[src/rtl/fetch_unit_pkg.sv]
// Shared definitions for the instruction-fetch stage: FSM encoding, word width,
// PC step and default reset PC / halt opcode.
package fetch_unit_pkg;

    localparam int          INSTR_W            = 16;
    localparam logic [15:0] PC_INC             = 16'd2;
    localparam logic [15:0] RESET_PC_DEFAULT   = 16'h0000;
    localparam logic [3:0]  HLT_OPCODE_DEFAULT = 4'hF;

    typedef logic [INSTR_W-1:0] word_t;

    typedef enum logic [1:0] {
        FETCH  = 2'd0,
        DRAIN  = 2'd1,
        HALTED = 2'd2
    } fetch_state_e;

endpackage

[src/rtl/fetch_unit_fsm.sv]
// Fetch control FSM: state register plus next-state and IF/ID control decode.
// Redirect beats stall, which beats miss/hit/halt handling.
module fetch_unit_fsm
    import fetch_unit_pkg::*;
#(
    parameter logic [3:0] HLT_OPCODE = HLT_OPCODE_DEFAULT
) (
    input  logic         clk,
    input  logic         rst,
    input  logic         stall,
    input  logic         redirect,
    input  logic         imem_ready,
    input  logic [3:0]   opcode,
    output fetch_state_e state,
    output logic         accept,
    output logic         advance_pc,
    output logic         load_redirect,
    output logic         ifid_wren,
    output logic         ifid_flush,
    output logic         imem_req,
    output logic         halted
);

    fetch_state_e next_state;

    // NOTE: sequential state uses non-blocking assignments so every register
    // samples the pre-edge values, independent of block ordering.
    always_ff @(posedge clk or negedge rst) begin
        if (!rst) state <= FETCH;
        else      state <= next_state;
    end

    // NOTE: every output gets a default before any branch, so no path leaves a
    // signal unassigned and no latch is inferred.
    always_comb begin
        next_state    = state;
        accept        = 1'b0;
        advance_pc    = 1'b0;
        load_redirect = 1'b0;
        ifid_wren     = 1'b1;
        ifid_flush    = 1'b1;
        imem_req      = (state != HALTED);
        halted        = (state == HALTED);

        if (rst) begin
            if (redirect) begin
                load_redirect = 1'b1;
                next_state    = (state == FETCH && !imem_ready) ? DRAIN : FETCH;
            end else if (stall) begin
                ifid_wren  = 1'b0;
                ifid_flush = 1'b0;
                // An outstanding miss still completes while the pipe is held.
                if (state == DRAIN && imem_ready) next_state = FETCH;
            end else begin
                unique case (state)
                    FETCH: begin
                        if (imem_ready) begin
                            accept     = 1'b1;
                            ifid_flush = 1'b0;
                            if (opcode == HLT_OPCODE) next_state = HALTED;
                            else                      advance_pc = 1'b1;
                        end
                    end
                    DRAIN: begin
                        if (imem_ready) next_state = FETCH;
                    end
                    HALTED: ;
                    default: next_state = FETCH;
                endcase
            end
        end
    end

endmodule

[src/rtl/fetch_unit.sv]
// Instruction-fetch stage: PC datapath, cache request and IF/ID producer.
// Optional FETCH_STATS_EN adds saturating fetch_cnt / bubble_cnt outputs.
module fetch_unit
    import fetch_unit_pkg::*;
#(
    parameter logic [15:0] RESET_PC   = RESET_PC_DEFAULT,
    parameter logic [3:0]  HLT_OPCODE = HLT_OPCODE_DEFAULT
) (
    input  logic        clk,
    input  logic        rst,
    input  logic        stall,
    input  logic        redirect,
    input  word_t       redirect_pc,
    output logic        imem_req,
    output word_t       imem_addr,
    input  logic        imem_ready,
    input  word_t       imem_data,
    output word_t       pc_out,
    output word_t       instr_out,
    output logic        ifid_wren,
    output logic        ifid_flush,
    output logic        halted
`ifdef FETCH_STATS_EN
    ,
    output logic [15:0] fetch_cnt,
    output logic [15:0] bubble_cnt
`endif
);

    fetch_state_e state;
    word_t        pc;
    word_t        req_addr;
    logic         accept;
    logic         advance_pc;
    logic         load_redirect;

    fetch_unit_fsm #(
        .HLT_OPCODE (HLT_OPCODE)
    ) u_fsm (
        .clk           (clk),
        .rst           (rst),
        .stall         (stall),
        .redirect      (redirect),
        .imem_ready    (imem_ready),
        .opcode        (imem_data[15:12]),
        .state         (state),
        .accept        (accept),
        .advance_pc    (advance_pc),
        .load_redirect (load_redirect),
        .ifid_wren     (ifid_wren),
        .ifid_flush    (ifid_flush),
        .imem_req      (imem_req),
        .halted        (halted)
    );

    // req_addr shadows pc while fetching, so it holds the missed address once
    // a redirect moves pc away and the FSM enters DRAIN.
    always_ff @(posedge clk or negedge rst) begin
        if (!rst) begin
            pc       <= RESET_PC;
            req_addr <= RESET_PC;
        end else begin
            if (load_redirect)   pc <= redirect_pc;
            else if (advance_pc) pc <= pc + PC_INC;
            if (state == FETCH)  req_addr <= pc;
        end
    end

    assign imem_addr = (state == DRAIN) ? req_addr : pc;
    assign pc_out    = pc + PC_INC;
    assign instr_out = accept ? imem_data : '0;

`ifdef FETCH_STATS_EN
    always_ff @(posedge clk or negedge rst) begin
        if (!rst) begin
            fetch_cnt  <= '0;
            bubble_cnt <= '0;
        end else begin
            if (accept && fetch_cnt != 16'hFFFF)      fetch_cnt  <= fetch_cnt + 16'd1;
            if (ifid_flush && bubble_cnt != 16'hFFFF) bubble_cnt <= bubble_cnt + 16'd1;
        end
    end
`endif

endmodule

[config.mk]
export PLATFORM = asap7
export DESIGN_NAME = fetch_unit
export DESIGN_NICKNAME = d
export VERILOG_FILES = /design/src/rtl/fetch_unit_pkg.sv /design/src/rtl/fetch_unit_fsm.sv /design/src/rtl/fetch_unit.sv
export SDC_FILE = /design/constraint.sdc
export NUM_CORES = 1
export LEC_CHECK = 0
export ABC_AREA = 1
export BUFFER_PORTS_ARGS = -buffer_cell BUFx2_ASAP7_75t_R
export CORE_MARGIN = 1.2
export CORE_UTILIZATION = 35
export CORNER = WC
export CTS_CLUSTER_SIZE = 14
export DETAILED_ROUTE_END_ITERATION = 8
export HOLD_SLACK_MARGIN = 3.0
export PLACE_DENSITY_LB_ADDON = 0.25
export SLEW_MARGIN = 30
export SYNTH_ARGS = -nofsm -noshare
export SYNTH_HDL_FRONTEND = slang
export SYNTH_SLANG_ARGS = --single-unit
[constraint.sdc]
# times in ps, capacitances in fF
create_clock -name clk -period 810 [get_ports clk]
set_clock_uncertainty 10 [all_clocks]
set_input_delay 162 -clock clk [delete_from_list [all_inputs] [get_ports clk]]
set_output_delay 162 -clock clk [all_outputs]
set_load 5 [all_outputs]
==> impl_metrics.py, run 1 <==
metrics = {
    "setup_path": {
        "critPathTopFamily": "simple AND/OR/NAND/NOR gates",
        "endpoint_kind": "output port",
        "critPathKind": "reg2out",
        "cpMaxStageDelayCell": "DFFASRHQNx1",
        "arrival_ps": 522,
        "worstPathRequired_ps": 638,
        "startpoint_type": "flip-flop",
        "critPathMaxFanout": 6,
        "max_stage_delay_ps": 129,
        "path_cells": "NOR2x1, NAND2x1, NOR2x1, NAND3x1, NAND2x1, INVx1, BUFx2",
        "cp.buffers_inverters": 2,
    },
    "synth": {
        "synth.distinct_cells": 23,
        "synth-async-reset-ratio_pct": 100.0,
        "ys_top_cells_by_area": "DFFASRHQNx1, NOR2x1, AO21x1",
        "ys_seq_area_share_pct": 33.60,
        "yosysWarnings": 1,
        "synth_area_um2": 38.36,
        "yosysTopAreaCell": "DFFASRHQNx1",
        "ys.flop_type": "DFFASRHQNx1",
        "ys_seq_elements": 34,
        "synth_top_area_share_pct": 33.60,
        "syn_area_per_cell_um2": 0.1214,
        "synthCells": 316,
    },
    "sta": {
        "setup_viol": 0,
        "fin_crit_ps": 693.7,
        "fmax_mhz": 1441,
        "drv_slew": 0,
        "hold_violations": 0,
        "worstMarginPinSlew_ps": 193.3,
        "fin_ws_ps": 116.3,
        "relSlewSlack_pct": 39.61,
        "min_period_over_period_pct": 85.65,
        "rsz0062_at_grt": "false",
        "tns_ps": 0,
        "whs_ps": 84.36,
    },
    "power": {
        "power_mw": 0.1983,
        "p_clk_share_pct": 13.4,
        "pwr-share-seq_pct": 33.3,
        "ir_drop_uv": 1622,
        "p_sw_share_pct": 46.40,
        "combPwrFrac_pct": 53.4,
        "powerDensity_nw_per_um2": 4069,
        "power.internal_mw": 0.1058,
        "p_leak_nw": 487.6,
        "p_sw_mw": 0.09203,
    },
    "clock_network": {
        "tritoncts": "done",
        "clk_pin_slew_ps": 51,
        "clk_latency_ps": 80,
        "root_buffer": "BUFx2",
        "postCtsSetupBuffers": 0,
        "cts.sinks": 34,
        "clk_path_buf_depth": 2,
        "htree_levels": 2,
        "cts_buffers": 5,
        "cts_resized": 0,
        "hold_buffers": 0,
    },
    "floorplan": {
        "die_x_um": 12.87,
        "start_util_pct": 35.87,
        "dieArea_um2": 165.6,
        "coreArea_um2": 106.9,
        "dieHeight_um": 12.87,
        "rows": 38,
        "pin_count": 89,
    },
    "layout": {
        "layout_common_cells": "BUFx2, NOR2x1, INVx1, AO21x1, NAND2x1",
        "fin_cells": 513,
        "nets": 473,
        "final_common_cell": "BUFx2",
        "drive_gt1_share_pct": 32.72,
        "diodes": 0,
        "synthToLayoutAreaGrowth_pct": 27.06,
    },
    "route": {
        "vias": 2967,
        "post_drt_wl_per_cell_um": 1.682,
        "first_iter_violations": 46,
        "antenna_left": 0,
        "vias_per_cell": 5.784,
        "dr.pass1.iters": 4,
        "drt_wl_total_um": 863,
        "drc": 0,
    },
    "job": {
        "maxCapViolations": 0,
    },
    "global_route": {
        "grt_pass1_wl_um": 1394,
        "grt_max_degree": 31,
        "grt_pass1_vias": 2961,
        "gr-total-overflow": 0,
        "track_usage_pct": 6.494,
    },
    "placed_design": {
        "numPlacedInstances": 505,
        "numPortBuffers": 88,
        "hpwl_um": 696.1,
        "pre_cts_ws_ps": 185.0,
        "place.gp.congestion": 0.5383,
    },
    "outcome": {
        "status": "complete, no violations",
    },
    "min_path": {
        "hold_path_class": "in2async",
    },
}
## synthesized netlist by cell type, types with 2 or more instances
cell type / n
XOR2x2: 4
AOI211x1: 3
OAI21x1: 25
AND2x2: 31
NAND3x1: 5
AOI21x1: 13
BUFx3: 2
AND3x1: 11
INVx1: 37
BUFx2: 10
DFFASRHQNx1: 34
NOR2x1: 54
NOR2x2: 2
OR3x1: 4
NAND2x2: 2
NAND2x1: 36
AO21x1: 37
## flip-flops by register name, summed over array words and instances, names as in the netlist
name and cells:
pc 16, req_addr 16, u_fsm.state 2
## per-layer routing
layer | wire [um] | up-vias | GRT usage [%]
M7 | 0 | - | 0
M1 | - | 1205 | -
M4 | 108 | 37 | 3.394
M2 | 332 | 1575 | 13.65
M3 | 387 | 150 | 12.65
M6 | 0 | 0 | 0
M5 | 35 | 0 | 2.158
## through the flow
step	utilization, %	instance area (um^2)
floorplan	-	39.80
detailed placement	44.81	47.91
finish	45.58	48.74
global placement	44.53	47.62
CTS	45.58	48.74
global route	45.58	48.74
## final timing paths
| path | start | to | cells after the start | slack (ps) |
|---|---|---|---|---|
| setup / recovery | pc[1]$_DFFE_PN0P_ | pc_out[15] | 7 | 116 |
| hold / removal | rst | req_addr[10]$_DFFE_PN0P_ | 1 | 84 |
| setup reg to reg | u_fsm.state[1]$_DFFE_PN0P_ | pc[13]$_DFFE_PN0P_ | 6 | 342 |
| hold reg to reg | pc[0]$_DFFE_PN0P_ | req_addr[0]$_DFFE_PN0P_ | 2 | 92 |
| max in group asynchronous | rst | req_addr[13]$_DFFE_PN0P_ | 2 | 525 |
| min in group clk | pc[0]$_DFFE_PN0P_ | req_addr[0]$_DFFE_PN0P_ | 2 | 92 |
## final cells by class
class	instances	area, um^2
tap	76	2.216
inverter	37	1.618
sequential	34	12.89
multi-input combinational	231	22.76
clock inverter	1	0.08748
clock buffer	7	0.7436
fill	581	58.19
tie	34	1.487
timing repair buffer	93	6.940
## power by group through the flow
stage               registers [mW]  clock network, mW  logic, mW
finish                      0.0660             0.0265      0.106
global route                0.0673             0.0283      0.112
CTS                         0.0661             0.0272      0.107
detailed placement          0.0671                  0      0.107
global placement            0.0670                  0      0.105
floorplan                   0.0658                  0     0.0831
## cells by family (layout without fill, tap and decap cells)
family                 count (synthesis)  count (layout)  synth area share, %
buffers and inverters                 50             138                6.956
XOR/XNOR                               4               4                1.672
AO/OA/AOI/OAI                         79              79                21.63
other                                  1              34               0.1140
AND/OR/NAND/NOR                      148             148                36.03
flip-flops                            34              34                33.60
(Power assumes the default switching activity.)
==> run 2: changes to the inputs <==
CORE_ASPECT_RATIO = 0.7   (was default)
==> run 2 against run 1 <==
Sequential power is 0.8% higher. Flip-flop and latch count unchanged. Total power up 2.9%. Non-clock buffer count is 1 higher. Worst hold slack improved by 5.0 ps. First-iteration DRC count shrank 6.5%. Design area is 0.30% lower. Critical endpoint is now imem_addr[8]. Largest power group unchanged.
==> impl_metrics.py, run 2 (synthesis results as in run 1) <==
metrics = {
    "clock_network": {
        "cts_buffers": 5,
        "hold_buffers": 0,
        "cts.sinks": 34,
        "cts_resized": 0,
        "tritoncts": "done",
        "postCtsSetupBuffers": 0,
        "clk_pin_slew_ps": 33,
        "root_buffer": "BUFx4",
        "clk_latency_ps": 79,
        "htree_levels": 2,
        "clk_path_buf_depth": 2,
    },
    "job": {
        "maxCapViolations": 0,
    },
    "layout": {
        "drive_gt1_share_pct": 32.72,
        "synthToLayoutAreaGrowth_pct": 26.68,
        "diodes": 0,
        "nets": 474,
        "reg_top3": "pc: 16 flops, req_addr: 16 flops, u_fsm.state: 2 flops",
        "layout_common_cells": "BUFx2, NOR2x1, INVx1, AO21x1, NAND2x1",
        "final_common_cell": "BUFx2",
    },
    "floorplan": {
        "dieArea_um2": 166.4,
        "die_x_um": 14.91,
        "dieHeight_um": 11.16,
        "rows": 31,
        "start_util_pct": 36.90,
        "coreArea_um2": 104.0,
        "pin_count": 89,
    },
    "global_route": {
        "grt_max_degree": 30,
        "grt_pass1_vias": 2857,
        "gr-total-overflow": 0,
        "track_usage_pct": 6.495,
        "grt_pass1_wl_um": 1407,
        "use_m4_pct": 3.653,
        "grt_util_m3_pct": 10.75,
        "m2_usage_pct": 16.29,
        "grt_most_used_layer": "M2",
    },
    "placed_design": {
        "pre_cts_ws_ps": 178.0,
        "numPortBuffers": 88,
        "place.gp.congestion": 0.5391,
        "hpwl_um": 717.4,
    },
    "power": {
        "ir_drop_uv": 1016,
        "powerDensity_nw_per_um2": 4200,
        "p_leak_nw": 494.3,
    },
    "setup_path": {
        "endpoint_kind": "output port",
        "startpoint_type": "flip-flop",
        "critPathKind": "reg2out",
        "regToRegEndpoint": "pc[12]$_DFFE_PN0P_",
        "arrival_ps": 536,
        "r2r-start": "u_fsm.state[1]$_DFFE_PN0P_",
        "critPathMaxFanout": 22,
        "r2r_cells": 6,
        "worstPathRequired_ps": 638,
        "r2r_slack_ps": 303,
    },
    "route": {
        "first_iter_violations": 43,
        "antenna_left": 0,
        "dr.pass1.iters": 3,
        "drc": 0,
        "post_drt_wl_per_cell_um": 1.764,
        "vias": 3041,
        "vias_per_cell": 6.094,
        "drt_wl_total_um": 880,
    },
    "sta": {
        "worstMarginPinSlew_ps": 193.4,
        "setup_viol": 0,
        "fmax_mhz": 1412,
        "relSlewSlack_pct": 39.57,
        "fin_ws_ps": 101.8,
        "fin_crit_ps": 708.2,
        "tns_ps": 0,
        "hold_violations": 0,
        "min_period_over_period_pct": 87.43,
        "rsz0062_at_grt": "false",
        "drv_slew": 0,
    },
    "min_path": {
        "hold_path_class": "in2async",
    },
    "outcome": {
        "status": "complete, no violations",
    },
}
run 2: how the worst max path moves through the flow:
stage / start / to / cells after the start
global placement: redirect / pc[12]$_DFFE_PN0P_ / 8
floorplan: pc[1]$_DFFE_PN0P_ / pc_out[15] / 6
CTS: u_fsm.state[1]$_DFFE_PN0P_ / imem_addr[12] / 5
finish: u_fsm.state[1]$_DFFE_PN0P_ / imem_addr[8] / 5
detailed placement: redirect / pc[12]$_DFFE_PN0P_ / 8
global route: u_fsm.state[1]$_DFFE_PN0P_ / imem_addr[12] / 5
run 2: worst max-delay path: stages (launching register included):
cell and delay (ps):
DFFASRHQNx1 137, NAND2x1 113, BUFx5 96, NOR2x1 25, AO21x1 37, BUFx2 43
run 2: metrics by stage:
stage                     util [%]  instances  total power, mW  cell area (um^2)  hold WS (ps)
after global routing         46.75        499           0.2122             48.60         90.51
after floorplan                  -        349           0.1489             39.80         94.53
after detailed placement     45.86        492           0.1757             47.68         100.7
final                        46.75        499           0.2041             48.60         89.37
after global placement       45.44        489           0.1722             47.24         99.62
after CTS                    46.75        499           0.2053             48.60         89.79
run 2: cell type report:
| cell class | instances | area (um^2) |
|---|---|---|
| Tie cell | 34 | 1.487 |
| Tap cell | 62 | 1.808 |
| Multi-Input combinational cell | 231 | 22.76 |
| Inverter | 37 | 1.618 |
| Fill cell | 576 | 55.36 |
| Clock buffer | 7 | 0.9185 |
| Timing Repair Buffer | 94 | 7.115 |
| Sequential cell | 34 | 12.89 |
run 2: routing by layer:
metal	vias up	wire length (um)
M1	1207	-
M2	1643	401
M3	158	349
M4	33	102
M5	0	27
M6	0	0
M7	-	0
run 2: report_power, final:
| part | internal [mW] | switching (mW) | leakage [nW] |
|---|---|---|---|
| Sequential | 0.0525 | 0.0139 | 79.3 |
| Combinational | 0.0418 | 0.0655 | 398 |
| Clock | 0.0168 | 0.0131 | 16.7 |
==> run 3: changes to the inputs <==
SYNTH_HIERARCHICAL = 1   (was default)
SYNTH_MINIMUM_KEEP_SIZE = 0   (was default)
==> run 3 against run 2 <==
Via count fell by 4.5%. Non-clock buffer count down 2. Design area decreased by 3.8%. Total power fell by 8.8%. Count of clock-buffer cells in the layout stayed put. Worst hold slack got worse by 24 ps. Synthesized cell count is 7.6% lower. Synthesized area down 3.6%. Combinational power down 18%. Final cell count fell by 5.4%.
==> impl_metrics.py, run 3 <==
metrics = {
    "outcome": {
        "status": "complete, no violations",
    },
    "layout": {
        "nets": 446,
        "multi_input_area_um2": 20.76,
        "fin_cells": 472,
        "layout_common_cells": "BUFx2, NAND2x1, INVx1",
        "synthToLayoutAreaGrowth_pct": 26.43,
        "final_common_cell": "BUFx2",
        "diodes": 0,
        "fillers": 550,
        "ff_latch_area_um2": 12.89,
        "drive_gt1_share_pct": 39.51,
        "reg_top3": "pc: 16 flops, req_addr: 16 flops, u_fsm/state: 2 flops",
    },
    "placed_design": {
        "numPortBuffers": 88,
        "hpwl_um": 675.4,
        "pre_cts_ws_ps": 173.0,
        "numPlacedInstances": 462,
        "place.gp.congestion": 0.5359,
    },
    "sta": {
        "rsz0062_at_grt": "false",
        "drv_slew": 0,
        "worstMarginPinSlew_ps": 210.3,
        "fmax_mhz": 1376,
        "setup_viol": 0,
        "tns_ps": 0,
        "min_period_over_period_pct": 89.71,
        "fin_ws_ps": 83.36,
        "fin_crit_ps": 726.6,
        "hold_violations": 0,
        "relSlewSlack_pct": 34.28,
    },
    "synth": {
        "synth_top_area_share_pct": 34.87,
        "synth.distinct_cells": 27,
        "synth-async-reset-ratio_pct": 100.0,
        "synth_top_cells_by_count": "NAND2x1, INVx1, NOR2x1",
        "synth_area_um2": 36.96,
        "syn_area_per_cell_um2": 0.1266,
        "ys_top_cells_by_area": "DFFASRHQNx1, NAND2x1, NOR2x1",
        "ys_seq_elements": 34,
        "ys.flop_type": "DFFASRHQNx1",
        "yosysTopAreaCell": "DFFASRHQNx1",
        "synthCells": 292,
        "yosysMostFrequentCell": "NAND2x1",
        "ys_seq_area_share_pct": 34.87,
        "yosysWarnings": 33,
    },
    "setup_path": {
        "max_stage_delay_ps": 144,
        "cpMaxStageDelayCell": "DFFASRHQNx1",
        "arrival_ps": 555,
        "worstPathRequired_ps": 638,
        "startpoint_type": "flip-flop",
        "cp.buffers_inverters": 4,
        "path_depth": 7,
        "critPathKind": "reg2out",
        "r2r_slack_ps": 251,
        "path_cells": "INVx2, INVx1, NAND2x1, BUFx3, NOR2x1, AO21x1, BUFx2",
        "critPathMaxFanout": 24,
        "critPathTopFamily": "buffers and inverters",
        "endpoint_kind": "output port",
        "r2r_cells": 7,
    },
    "clock_network": {
        "clk_path_buf_depth": 2,
        "htree_levels": 2,
        "cts_buffers": 5,
        "cts_resized": 0,
        "clk_latency_ps": 80,
        "postCtsSetupBuffers": 0,
        "root_buffer": "BUFx4",
        "clk_pin_slew_ps": 33,
        "tritoncts": "done",
        "cts.sinks": 34,
        "hold_buffers": 0,
    },
    "route": {
        "post_drt_wl_per_cell_um": 1.780,
        "drc": 0,
        "dr.pass1.iters": 2,
        "antenna_left": 0,
        "vias": 2904,
        "first_iter_violations": 51,
        "vias_per_cell": 6.153,
        "drt_wl_total_um": 840,
    },
    "global_route": {
        "grt_max_degree": 33,
        "grt_pass1_vias": 2686,
        "track_usage_pct": 6.467,
        "grt_pass1_wl_um": 1337,
        "gr-total-overflow": 0,
    },
    "floorplan": {
        "rows": 31,
        "die_x_um": 14.68,
        "dieHeight_um": 11.00,
        "dieArea_um2": 161.5,
        "start_util_pct": 36.18,
        "coreArea_um2": 102.1,
        "pin_count": 89,
    },
    "job": {
        "maxCapViolations": 0,
    },
    "power": {
        "powerDensity_nw_per_um2": 3984,
        "ir_drop_uv": 1084,
        "p_leak_nw": 472.5,
    },
    "min_path": {
        "hold_path_class": "in2async",
    },
}
run 3: cell count changes after synthesis, sizes merged, moves of 3 or more:
cell	before	now
NOR2	56	40
OA21	1	17
AO21	37	23
AND3	11	0
AOI21	13	2
AOI22	0	7
AND2	31	25
AO22	0	6
OAI21	25	19
XOR2	4	9
INV	37	41
AOI211	3	0
run 3: where the power goes:
group / internal, mW / leakage (nW) / total (mW) / switching (mW)
combinational: 0.0368 / 374 / 0.0882 / 0.0510
clock: 0.0165 / 17.2 / 0.0302 / 0.0138
sequential: 0.0536 / 81.6 / 0.0677 / 0.0140
total: 0.107 / 473 / 0.186 / 0.0787
run 3: path summary, 6_finish.rpt:
kind / start / end
min: rst / u_fsm/state[1]$_DFFE_PN0P_
min reg2reg: req_addr[0]$_DFFE_PN0P_ / req_addr[0]$_DFFE_PN0P_
min in group clk: redirect_pc[15] / pc[15]$_DFFE_PN0P_
max: u_fsm/state[1]$_DFFE_PN0P_ / imem_addr[15]
max reg2reg: u_fsm/state[0]$_DFFE_PN0P_ / pc[14]$_DFFE_PN0P_
max in group asynchronous: rst / req_addr[6]$_DFFE_PN0P_
run 3: kinds of logic (layout without fill, tap and decap cells):
logic type             Yosys count  count (layout)  share of synthesized area [%]
buffers and inverters           55             141                          8.718
AND/OR/NAND/NOR                116             116                          29.78
XOR/XNOR                         9               9                          3.905
other                            2              34                         0.2367
AO/OA/AOI/OAI                   76              76                          22.49
flip-flops                      34              34                          34.87
run 3: layout make-up:
class / count / share of cell area (%)
flip-flops and latches: 34 / 27.58
repair buffers: 92 / 14.70
well taps: 62 / 3.869
inverters: 41 / 4.150
tie cells: 34 / 3.183
clock inverters: 1 / 0.1872
clock buffers: 7 / 1.903
multi-input cells: 201 / 44.43
run 3: metal layers:
| metal | GRT usage, % | part of all wire, % | wire [um] |
|---|---|---|---|
| M2 | 16.14 | 44 | 371 |
| M3 | 10.80 | 41 | 346 |
| M4 | 2.222 | 7.5 | 63 |
| M5 | 2.832 | 6.9 | 58 |
| M6 | 0 | 0 | 0 |
| M7 | 0 | 0 | 0 |
run 3: through the flow:
step | hold WS (ps) | utilization (%) | area (um^2) | power, mW
4_1_cts | 64.65 | 45.46 | 46.44 | 0.1873
5_1_grt | 61.96 | 45.75 | 46.73 | 0.1937
2_1_floorplan | 93.69 | - | 38.36 | 0.1396
3_3_place_gp | 96.03 | 44.50 | 45.46 | 0.1565
6_report | 65.33 | 45.75 | 46.73 | 0.1862
3_5_place_dp | 95.84 | 44.50 | 45.46 | 0.1568
